<file path="config.mk">
export PLATFORM = ihp-sg13g2
export DESIGN_NAME = game_ctrl
export DESIGN_NICKNAME = d
export VERILOG_FILES = /design/src/rtl/game_ctrl.sv
export SDC_FILE = /design/constraint.sdc
export NUM_CORES = 1
export LEC_CHECK = 0
export BUFFER_PORTS_ARGS = -buffer_cell sg13g2_buf_2
export CAP_MARGIN = 0
export CORE_MARGIN = 24
export CORE_UTILIZATION = 40
export CTS_CLUSTER_DIAMETER = 60
export DETAILED_ROUTE_END_ITERATION = 8
export GPL_ROUTABILITY_DRIVEN = 0
export PLACE_DENSITY = 0.61
export SYNTH_ARGS = -nofsm -noshare
export SYNTH_HDL_FRONTEND = slang
export SYNTH_SLANG_ARGS = --single-unit
</file>
<file path="constraint.sdc">
create_clock -name clk -period 3.35 [get_ports clk]
set_input_delay 0.335 -clock clk [delete_from_list [all_inputs] [get_ports clk]]
set_output_delay 0.335 -clock clk [all_outputs]
set_load 0.02 [all_outputs]
</file>
<file path="src/rtl/game_ctrl.sv">
// ---------------------------------------------------------------------------
// game_ctrl
//
// Game-side controller that pairs with the player group. It runs the
// IDLE / RUNNING / OVER game state machine, divides the system clock into
// game ticks, checks for a collision between the player and the current
// obstacle at each tick, and keeps a saturating score of ticks survived.
//
// Ports
//   clk               in   1        system clock
//   reset             in   1        synchronous, active-high reset
//   start_btn         in   1        debounced start button (level)
//   player_position   in   POS_W    player height, 0 = ground
//   jumping           in   1        player is mid-jump
//   ducking           in   1        player is ducking
//   obstacle_valid    in   1        obstacle_x / obstacle_air are meaningful
//   obstacle_x        in   8        obstacle column
//   obstacle_air      in   1        1 = air obstacle, 0 = ground obstacle
//   game_tick         out  1        1-cycle pulse every TICK_DIV cycles while running
//   game_start_pulse  out  1        1-cycle pulse on entry to RUNNING
//   game_over_pulse   out  1        1-cycle pulse on entry to OVER
//   jump_pulse        out  1        1-cycle pulse after a rising edge of jumping while running
//   crash             out  1        high from entry to OVER until the next start
//   score             out  SCORE_W  ticks survived, saturating at all-ones
//   state             out  2        FSM state: 00 IDLE, 01 RUNNING, 10 OVER
//
// There is no valid/ready traffic in this block: every input is a level
// sampled on each clock edge, and every output is a registered level or a
// registered single-cycle pulse.
//
// All outputs come straight from flops. Events are detected combinationally
// in the cycle they occur and the resulting pulses appear one cycle later.
// ---------------------------------------------------------------------------
module game_ctrl #(
  parameter int TICK_DIV   = 16,
  parameter int POS_W      = 6,
  parameter int SCORE_W    = 10,
  parameter int PLAYER_X   = 8,
  parameter int PLAYER_W   = 4,
  parameter int JUMP_CLEAR = 12
) (
  input  logic               clk,
  input  logic               reset,
  input  logic               start_btn,
  input  logic [POS_W-1:0]   player_position,
  input  logic               jumping,
  input  logic               ducking,
  input  logic               obstacle_valid,
  input  logic [7:0]         obstacle_x,
  input  logic               obstacle_air,
  output logic               game_tick,
  output logic               game_start_pulse,
  output logic               game_over_pulse,
  output logic               jump_pulse,
  output logic               crash,
  output logic [SCORE_W-1:0] score,
  output logic [1:0]         state
);

  // -------------------------------------------------------------------------
  // Constants
  // -------------------------------------------------------------------------
  localparam int                 CNT_W      = (TICK_DIV > 2) ? $clog2(TICK_DIV) : 1;
  localparam logic [CNT_W-1:0]   CNT_LAST   = CNT_W'(TICK_DIV - 1);
  localparam logic [CNT_W-1:0]   CNT_ONE    = CNT_W'(1);
  // Player column window, compared on 9 bits so PLAYER_X+PLAYER_W-1 can
  // exceed 255 without wrapping back into low columns.
  localparam logic [8:0]         COL_LO     = 9'(PLAYER_X);
  localparam logic [8:0]         COL_HI     = 9'(PLAYER_X + PLAYER_W - 1);
  localparam logic [31:0]        CLEAR_H    = 32'(JUMP_CLEAR);
  localparam logic [SCORE_W-1:0] SCORE_MAX  = '1;
  localparam logic [SCORE_W-1:0] SCORE_ONE  = SCORE_W'(1);

  // -------------------------------------------------------------------------
  // State machine encoding (also the value driven on the state output)
  // -------------------------------------------------------------------------
  typedef enum logic [1:0] {
    ST_IDLE = 2'b00,
    ST_RUN  = 2'b01,
    ST_OVER = 2'b10
  } state_e;

  state_e               state_q, state_d;
  logic [CNT_W-1:0]     cnt_q, cnt_d;
  logic [SCORE_W-1:0]   score_q, score_d;
  logic                 crash_q, crash_d;
  logic                 tick_q, tick_d;
  logic                 start_pulse_q, start_pulse_d;
  logic                 over_pulse_q, over_pulse_d;
  logic                 jump_pulse_q, jump_pulse_d;
  logic                 start_btn_q;
  logic                 jumping_q;

  // -------------------------------------------------------------------------
  // Event detection
  // -------------------------------------------------------------------------
  logic start_edge;
  logic jump_edge;
  logic wrap;
  logic in_col;
  logic too_low;
  logic hit;

  assign start_edge = start_btn & ~start_btn_q;
  assign jump_edge  = jumping & ~jumping_q;

  // The tick counter only advances while running, so a wrap can only ever
  // happen in RUNNING; start_edge is only acted on outside RUNNING.
  assign wrap       = (state_q == ST_RUN) && (cnt_q == CNT_LAST);

  assign in_col     = ({1'b0, obstacle_x} >= COL_LO) && ({1'b0, obstacle_x} <= COL_HI);
  assign too_low    = 32'(player_position) < CLEAR_H;

  // Air obstacles are dodged by ducking, ground obstacles by being high enough.
  assign hit        = obstacle_valid & in_col & (obstacle_air ? ~ducking : too_low);

  // -------------------------------------------------------------------------
  // Next-state and output logic
  // -------------------------------------------------------------------------
  always_comb begin
    state_d       = state_q;
    cnt_d         = cnt_q;
    score_d       = score_q;
    crash_d       = crash_q;
    tick_d        = 1'b0;
    start_pulse_d = 1'b0;
    over_pulse_d  = 1'b0;
    jump_pulse_d  = 1'b0;

    case (state_q)
      ST_IDLE: begin
        if (start_edge) begin
          state_d       = ST_RUN;
          start_pulse_d = 1'b1;
          score_d       = '0;
          cnt_d         = '0;
          crash_d       = 1'b0;
        end
      end

      ST_RUN: begin
        cnt_d = wrap ? '0 : (cnt_q + CNT_ONE);
        if (wrap) begin
          tick_d = 1'b1;
          if (hit) begin
            // Collision: the over pulse lines up with the tick and the
            // score keeps the value it had before this tick.
            state_d      = ST_OVER;
            over_pulse_d = 1'b1;
            crash_d      = 1'b1;
          end else if (score_q != SCORE_MAX) begin
            score_d = score_q + SCORE_ONE;
          end
        end
        // The game is ending on a hit cycle, so a jump then is not reported.
        jump_pulse_d = jump_edge & ~(wrap & hit);
      end

      ST_OVER: begin
        // Counter frozen, crash and score held until the next start.
        if (start_edge) begin
          state_d       = ST_RUN;
          start_pulse_d = 1'b1;
          score_d       = '0;
          cnt_d         = '0;
          crash_d       = 1'b0;
        end
      end

      default: begin
        state_d = ST_IDLE;
        score_d = '0;
        cnt_d   = '0;
        crash_d = 1'b0;
      end
    endcase
  end

  // -------------------------------------------------------------------------
  // Registers; reset overrides every pending event.
  // -------------------------------------------------------------------------
  always_ff @(posedge clk) begin
    if (reset) begin
      state_q       <= ST_IDLE;
      cnt_q         <= '0;
      score_q       <= '0;
      crash_q       <= 1'b0;
      tick_q        <= 1'b0;
      start_pulse_q <= 1'b0;
      over_pulse_q  <= 1'b0;
      jump_pulse_q  <= 1'b0;
      start_btn_q   <= 1'b0;
      jumping_q     <= 1'b0;
    end else begin
      state_q       <= state_d;
      cnt_q         <= cnt_d;
      score_q       <= score_d;
      crash_q       <= crash_d;
      tick_q        <= tick_d;
      start_pulse_q <= start_pulse_d;
      over_pulse_q  <= over_pulse_d;
      jump_pulse_q  <= jump_pulse_d;
      start_btn_q   <= start_btn;
      jumping_q     <= jumping;
    end
  end

  // -------------------------------------------------------------------------
  // Outputs
  // -------------------------------------------------------------------------
  assign game_tick        = tick_q;
  assign game_start_pulse = start_pulse_q;
  assign game_over_pulse  = over_pulse_q;
  assign jump_pulse       = jump_pulse_q;
  assign crash            = crash_q;
  assign score            = score_q;
  assign state            = state_q;

endmodule

</file>
==> flow_metrics.py, run 1 <==
metrics = {
    "floorplanning": {
        "taps": 0,
        "die_y_um": 121,
        "die_area_um2": 14500,
        "fp.dieW_um": 121,
        "start_util_pct": 42.7,
        "pin_count": 38,
        "fp.coreArea_um2": 4930,
        "row_count": 18,
    },
    "sta": {
        "skew_ns": 0.00447,
        "worst-slew-pin-transition_ns": 0.426,
        "min_period_ns": 1.37,
        "drv_fanout": 0,
        "slew_viol_final": 0,
        "setup_viol": 0,
        "post-route-period-util_pct": 40.8,
        "rsz0062_at_grt": "no",
        "hold_viol": 0,
        "relSlewSlack_pct": 83.0,
        "fmax_mhz": 732,
        "fin_setup_tns_ns": 0,
    },
    "clock_network": {
        "max-clock-path-buffers": 2,
        "clk_latency_ns": 0.19,
        "ctsHtreeMaxLevel": 2,
        "cts_tree": "done",
        "cts_sinks": 22,
        "post-cts-setup-buffers": 0,
        "hold_buffers": 0,
        "ctsResizeCount": 0,
        "clk_root_buffer_cell": "buf_4",
        "clk_pin_slew_worst_paths_ns": 0.05,
        "cts_buffers": 5,
    },
    "place": {
        "port_buffers": 33,
        "dp_hpwl_um": 3190,
    },
    "global_route": {
        "track_usage_pct": 3.99,
        "grt_max_degree": 9,
        "grt_pass1_vias": 968,
        "grt.overflow.total": 0,
        "antenna_found_initial": 0,
        "grt_pass1_wl_um": 6170,
    },
    "detailed_routing": {
        "wl_metal3_um": 1910,
        "wl_per_cell_um": 21.7,
        "via_per_inst": 5.17,
        "drt_first_pass_iters": 4,
        "route.vias.total": 962,
        "drc": 0,
        "routed-wl-metal4_um": 39,
        "drt_iter0_markers": 33,
        "wirelength_metal2_um": 2080,
        "drt_wl_total_um": 4030,
        "drtAntennaViolNets": 0,
    },
    "yosys": {
        "synth.most_common_cell": "dfrbpq_1",
        "synth_top_cell_area_share_pct": 51.2,
        "ys_top_cells_by_count": "dfrbpq_1 (22), nand2_1 (14), nor2_1 (12)",
        "syn_inst": 128,
        "synth-seq-area-share_pct": 51.2,
        "synth.cell_area_um2": 2110,
        "ys.flop_type": "dfrbpq_1",
        "avgSynthCellArea_um2": 16.5,
        "yosys_warnings": 1,
        "synth_top_area_cell": "dfrbpq_1",
        "ys_ff_latch": 22,
        "synthTopCellsByArea": "dfrbpq_1 (51%), a21oi_2 (4.8%), nand2_1 (4.8%), a21o_1 (4.8%), nor2_1 (4.1%)",
        "synth_cell_type_count": 29,
    },
    "min_path": {
        "hold_class": "flop to flop",
        "holdPathStages": 1,
    },
    "finish": {
        "num-nets-final": 207,
        "fillers": 285,
        "drive_gt1_share_pct": 25.8,
        "syn2layout_area_growth_pct": 23.6,
        "antenna_cells": 0,
    },
    "critical_path": {
        "crit_family": "simple AND/OR/NAND/NOR gates",
        "cpPeakStageDelay_ns": 0.27,
        "cp_data_arrival_time_ns": 1.45,
        "critPathKind": "flop to flop",
        "startpoint_type": "flop",
        "crit_top_cell": "nand3_1",
        "slowest_stage": "dfrbpq_1",
        "cp.depth": 6,
        "crit_fanout": 8,
        "crit_chain": "nand3_1, nor3_2, nand3_1, nand3_1, a21oi_2, a21o_1",
        "reg2reg_depth": 6,
        "cp.required_ns": 3.43,
        "end_kind": "flop",
        "path_buf_inv": 0,
    },
    "power_and_ir_drop": {
        "ir_drop_uv": 744,
        "leakagePower_nw": 156,
        "finalPower_uw": 507,
        "pwr_density_cell_nw_per_um2": 195,
    },
    "run_status": {
        "outcome": "finished, final reports clean",
    },
    "flow_run": {
        "drv_cap": 0,
    },
}
[per-layer routing]
metal	part of all wire, %	global-route usage (%)
Metal2	52	9.51
Metal3	47	6.75
Metal4	0.97	0
Metal5	0	0
[path summary, 6_finish.rpt]
path / end / slack, ns / from
max reg2reg: score[1]$_SDFFE_PP0P_ / 1.98 / score[0]$_SDFFE_PP0P_
min: jump_pulse$_SDFF_PP0_ / 0.25 / jumping_q$_SDFF_PP0_
min reg2reg: jump_pulse$_SDFF_PP0_ / 0.25 / jumping_q$_SDFF_PP0_
max: score[1]$_SDFFE_PP0P_ / 1.98 / score[0]$_SDFFE_PP0P_
[cell families after synthesis]
group / Yosys count / share of synthesized area, %
and+or+nand+nor: 68 / 28.9
DFF: 22 / 51.2
AOI/OAI and AO/OA: 23 / 13.2
other: 1 / 0.345
buffers and inverters: 10 / 3.62
xor gates and xnor gates: 4 / 2.76
[layout by cell type (no fill, tap or decap), drive strengths merged, types with 7 or more instances in the layout]
cell type	Yosys	layout
nor2	12	12
nand2	14	14
nor3	8	8
a21oi	11	11
buf	3	38
tiehi	1	22
a21o	8	8
inv	7	9
dfrbpq	22	22
nand3	7	7
[report_power, final]
| group | total (mW) | internal [mW] | switching [mW] |
|---|---|---|---|
| clock network | 0.116 | 0.0568 | 0.0593 |
| logic | 0.0282 | 0.0113 | 0.0169 |
| registers | 0.363 | 0.360 | 0.00265 |
[state kept, by name, summed over array words and instances, names as in the netlist]
| register | flops |
|---|---|
| game_tick | 1 |
| cnt_q | 4 |
| game_over_pulse | 1 |
| score | 10 |
| game_start_pulse | 1 |
| jump_pulse | 1 |
| state | 2 |
| jumping_q | 1 |
| start_btn_q | 1 |
[area by class of cell]
type	count	area, um2	area share [%]
Tie cell	22	160	6.13
Multi-Input combinational cell	95	945	36.3
Inverter	7	38.1	1.46
Clock inverter	2	10.9	0.418
Timing Repair Buffer	33	299	11.5
Clock buffer	5	72.6	2.79
Sequential cell	22	1080	41.4
[worst register-to-register path, delay by kind of cell, from the launching register on]
family	cells	stage delay (ns)
AOI/OAI and AO/OA	2	0.19
DFF	1	0.27
and+or+nand+nor	4	0.81
[per-stage QoR]
stage | instance area, um2 | cells | hold slack, ns | worst slack (ns) | utilization [%]
after global routing | 2600 | 186 | 0.276 | 1.85 | 52.8
after global placement | 2520 | 179 | 0.230 | 1.79 | 51.1
after detailed placement | 2520 | 179 | 0.238 | 1.77 | 51.1
after floorplan | 2260 | 149 | 0.221 | 2.15 | -
after CTS | 2600 | 186 | 0.259 | 1.97 | 52.8
final | 2600 | 186 | 0.255 | 1.98 | 52.8
(Power assumes the default switching activity.)
==> run 2: changes to the inputs <==
- clock period: 3.35 -> 1.3 ns (I/O delays scaled with it)
==> run 2 against run 1 <==
  * Clock power grew to 2.7 times the previous value
  * Sequential share of layout area shrank 0.93 points
  * Non-clock buffer count grew 8
  * Fmax grew 17%
  * Global-route usage grew 0.20 points
  * Register-to-register slack lost 1.9 ns
  * Clock skew grew 0.00073 ns
  * Utilization grew 1.2 points
  * Critical endpoint is now score[7]$_SDFFE_PP0P_
  * Highest routed layer unchanged
==> flow_metrics.py, run 2 (same netlist as run 1, synthesis figures left out) <==
metrics = {
    "sta": {
        "min_period_ns": 1.17,
        "timing.hold.ws_ns": 0.0976,
        "fmax_mhz": 855,
        "drv_fanout": 0,
        "fin_setup_tns_ns": 0,
        "worst-slew-pin-transition_ns": 0.203,
        "skew_ns": 0.00520,
        "slew_viol_final": 0,
        "relSlewSlack_pct": 91.9,
        "rsz0062_at_grt": "no",
        "post-route-period-util_pct": 89.9,
        "setup_viol": 0,
        "hold_viol": 0,
    },
    "detailed_routing": {
        "via_per_inst": 5.26,
        "drtAntennaViolNets": 0,
        "wl_metal3_um": 2000,
        "drc": 0,
        "drt_iter0_markers": 74,
        "drt_wl_total_um": 4070,
        "wirelength_metal2_um": 2040,
        "routed-wl-metal4_um": 29,
        "route.vias.total": 1021,
        "drt_first_pass_iters": 4,
        "wl_per_cell_um": 21.0,
    },
    "critical_path": {
        "end_kind": "flop",
        "cp_data_arrival_time_ns": 1.25,
        "startpoint_type": "flop",
        "critPathKind": "flop to flop",
        "r2r_setup_slack_ns": 0.13,
        "reg2reg_depth": 7,
        "crit_fanout": 3,
        "cp.required_ns": 1.38,
    },
    "floorplanning": {
        "pin_count": 38,
        "start_util_pct": 42.7,
        "taps": 0,
        "die_y_um": 121,
        "row_count": 18,
        "fp.dieW_um": 121,
        "die_area_um2": 14500,
        "fp.coreArea_um2": 4930,
    },
    "clock_network": {
        "ctsResizeCount": 0,
        "max-clock-path-buffers": 2,
        "hold_buffers": 0,
        "ctsHtreeMaxLevel": 2,
        "clk_root_buffer_cell": "buf_4",
        "clk_latency_ns": 0.20,
        "post-cts-setup-buffers": 0,
        "cts_sinks": 22,
        "cts_tree": "done",
        "clk_pin_slew_worst_paths_ns": 0.05,
        "cts_buffers": 5,
    },
    "global_route": {
        "grt_pass1_vias": 1047,
        "grt.overflow.total": 0,
        "track_usage_pct": 4.19,
        "antenna_found_initial": 0,
        "grt_max_degree": 8,
        "grt_pass1_wl_um": 6460,
    },
    "finish": {
        "num-nets-final": 215,
        "largest_register_ffs": 10,
        "ff_latch_area_um2": 1080,
        "fillers": 288,
        "syn2layout_area_growth_pct": 26.4,
        "antenna_cells": 0,
        "drive_gt1_share_pct": 25.3,
        "multi_input_area_um2": 945,
        "layout.cells.non_filler": 194,
        "final_common_cell": "buf_2",
        "postLayoutCoreUtil_pct": 54.0,
        "layout_common_cells": "buf_2 (34), dfrbpq_1 (22), tiehi (22)",
    },
    "flow_run": {
        "drv_cap": 0,
    },
    "power_and_ir_drop": {
        "pwr_density_cell_nw_per_um2": 493,
        "ir_drop_uv": 2930,
        "leakagePower_nw": 153,
    },
    "run_status": {
        "outcome": "finished, final reports clean",
    },
    "place": {
        "dp_hpwl_um": 3250,
        "port_buffers": 33,
        "dp.cells": 187,
    },
    "min_path": {
        "holdPathStages": 2,
        "hold_class": "primary input to flop",
    },
}
-- run 2: final timing paths --
check,from,endpoint
max reg2reg,score[2]$_SDFFE_PP0P_,score[7]$_SDFFE_PP0P_
min,reset,score[0]$_SDFFE_PP0P_
min reg2reg,jumping_q$_SDFF_PP0_,jump_pulse$_SDFF_PP0_
max,score[2]$_SDFFE_PP0P_,score[7]$_SDFFE_PP0P_
-- run 2: power breakdown --
part | internal, mW | switching (mW)
clock network | 0.147 | 0.161
registers | 0.928 | 0.00678
logic | 0.0291 | 0.0423
-- run 2: area by class of cell --
| cell class | count | area share [%] |
|---|---|---|
| inverter | 7 | 1.43 |
| clock inverter | 2 | 0.409 |
| multi-input combinational | 95 | 35.5 |
| sequential | 22 | 40.5 |
| timing repair buffer | 41 | 13.5 |
| clock buffer | 5 | 2.72 |
| tie | 22 | 5.99 |
-- run 2: worst max-delay path, cell delays in order, from the launching register on --
cell and delay, ns:
dfrbpq_1 0.19, nand3_1 0.17, buf_1 0.14, nor3_1 0.19, nand2_1 0.11, or2_1 0.12
a21oi_2 0.06, a21o_1 0.08
-- run 2: stage by stage --
step / setup WS (ns) / area, um2 / total power [mW]
after floorplan: 0.130 / 2260 / 0.987
after global placement: 0.166 / 2580 / 1.02
after detailed placement: 0.140 / 2580 / 1.02
after CTS: 0.142 / 2660 / 1.33
after global routing: 0.0236 / 2660 / 1.37
final: 0.131 / 2660 / 1.31
-- run 2: layer usage --
layer	global-route usage, %	share of wire, %	up-vias
Metal3	7.27	49	10
Metal5	0	0	-
Metal2	9.74	50	448
Metal4	0	0.71	0
Metal1	-	-	563
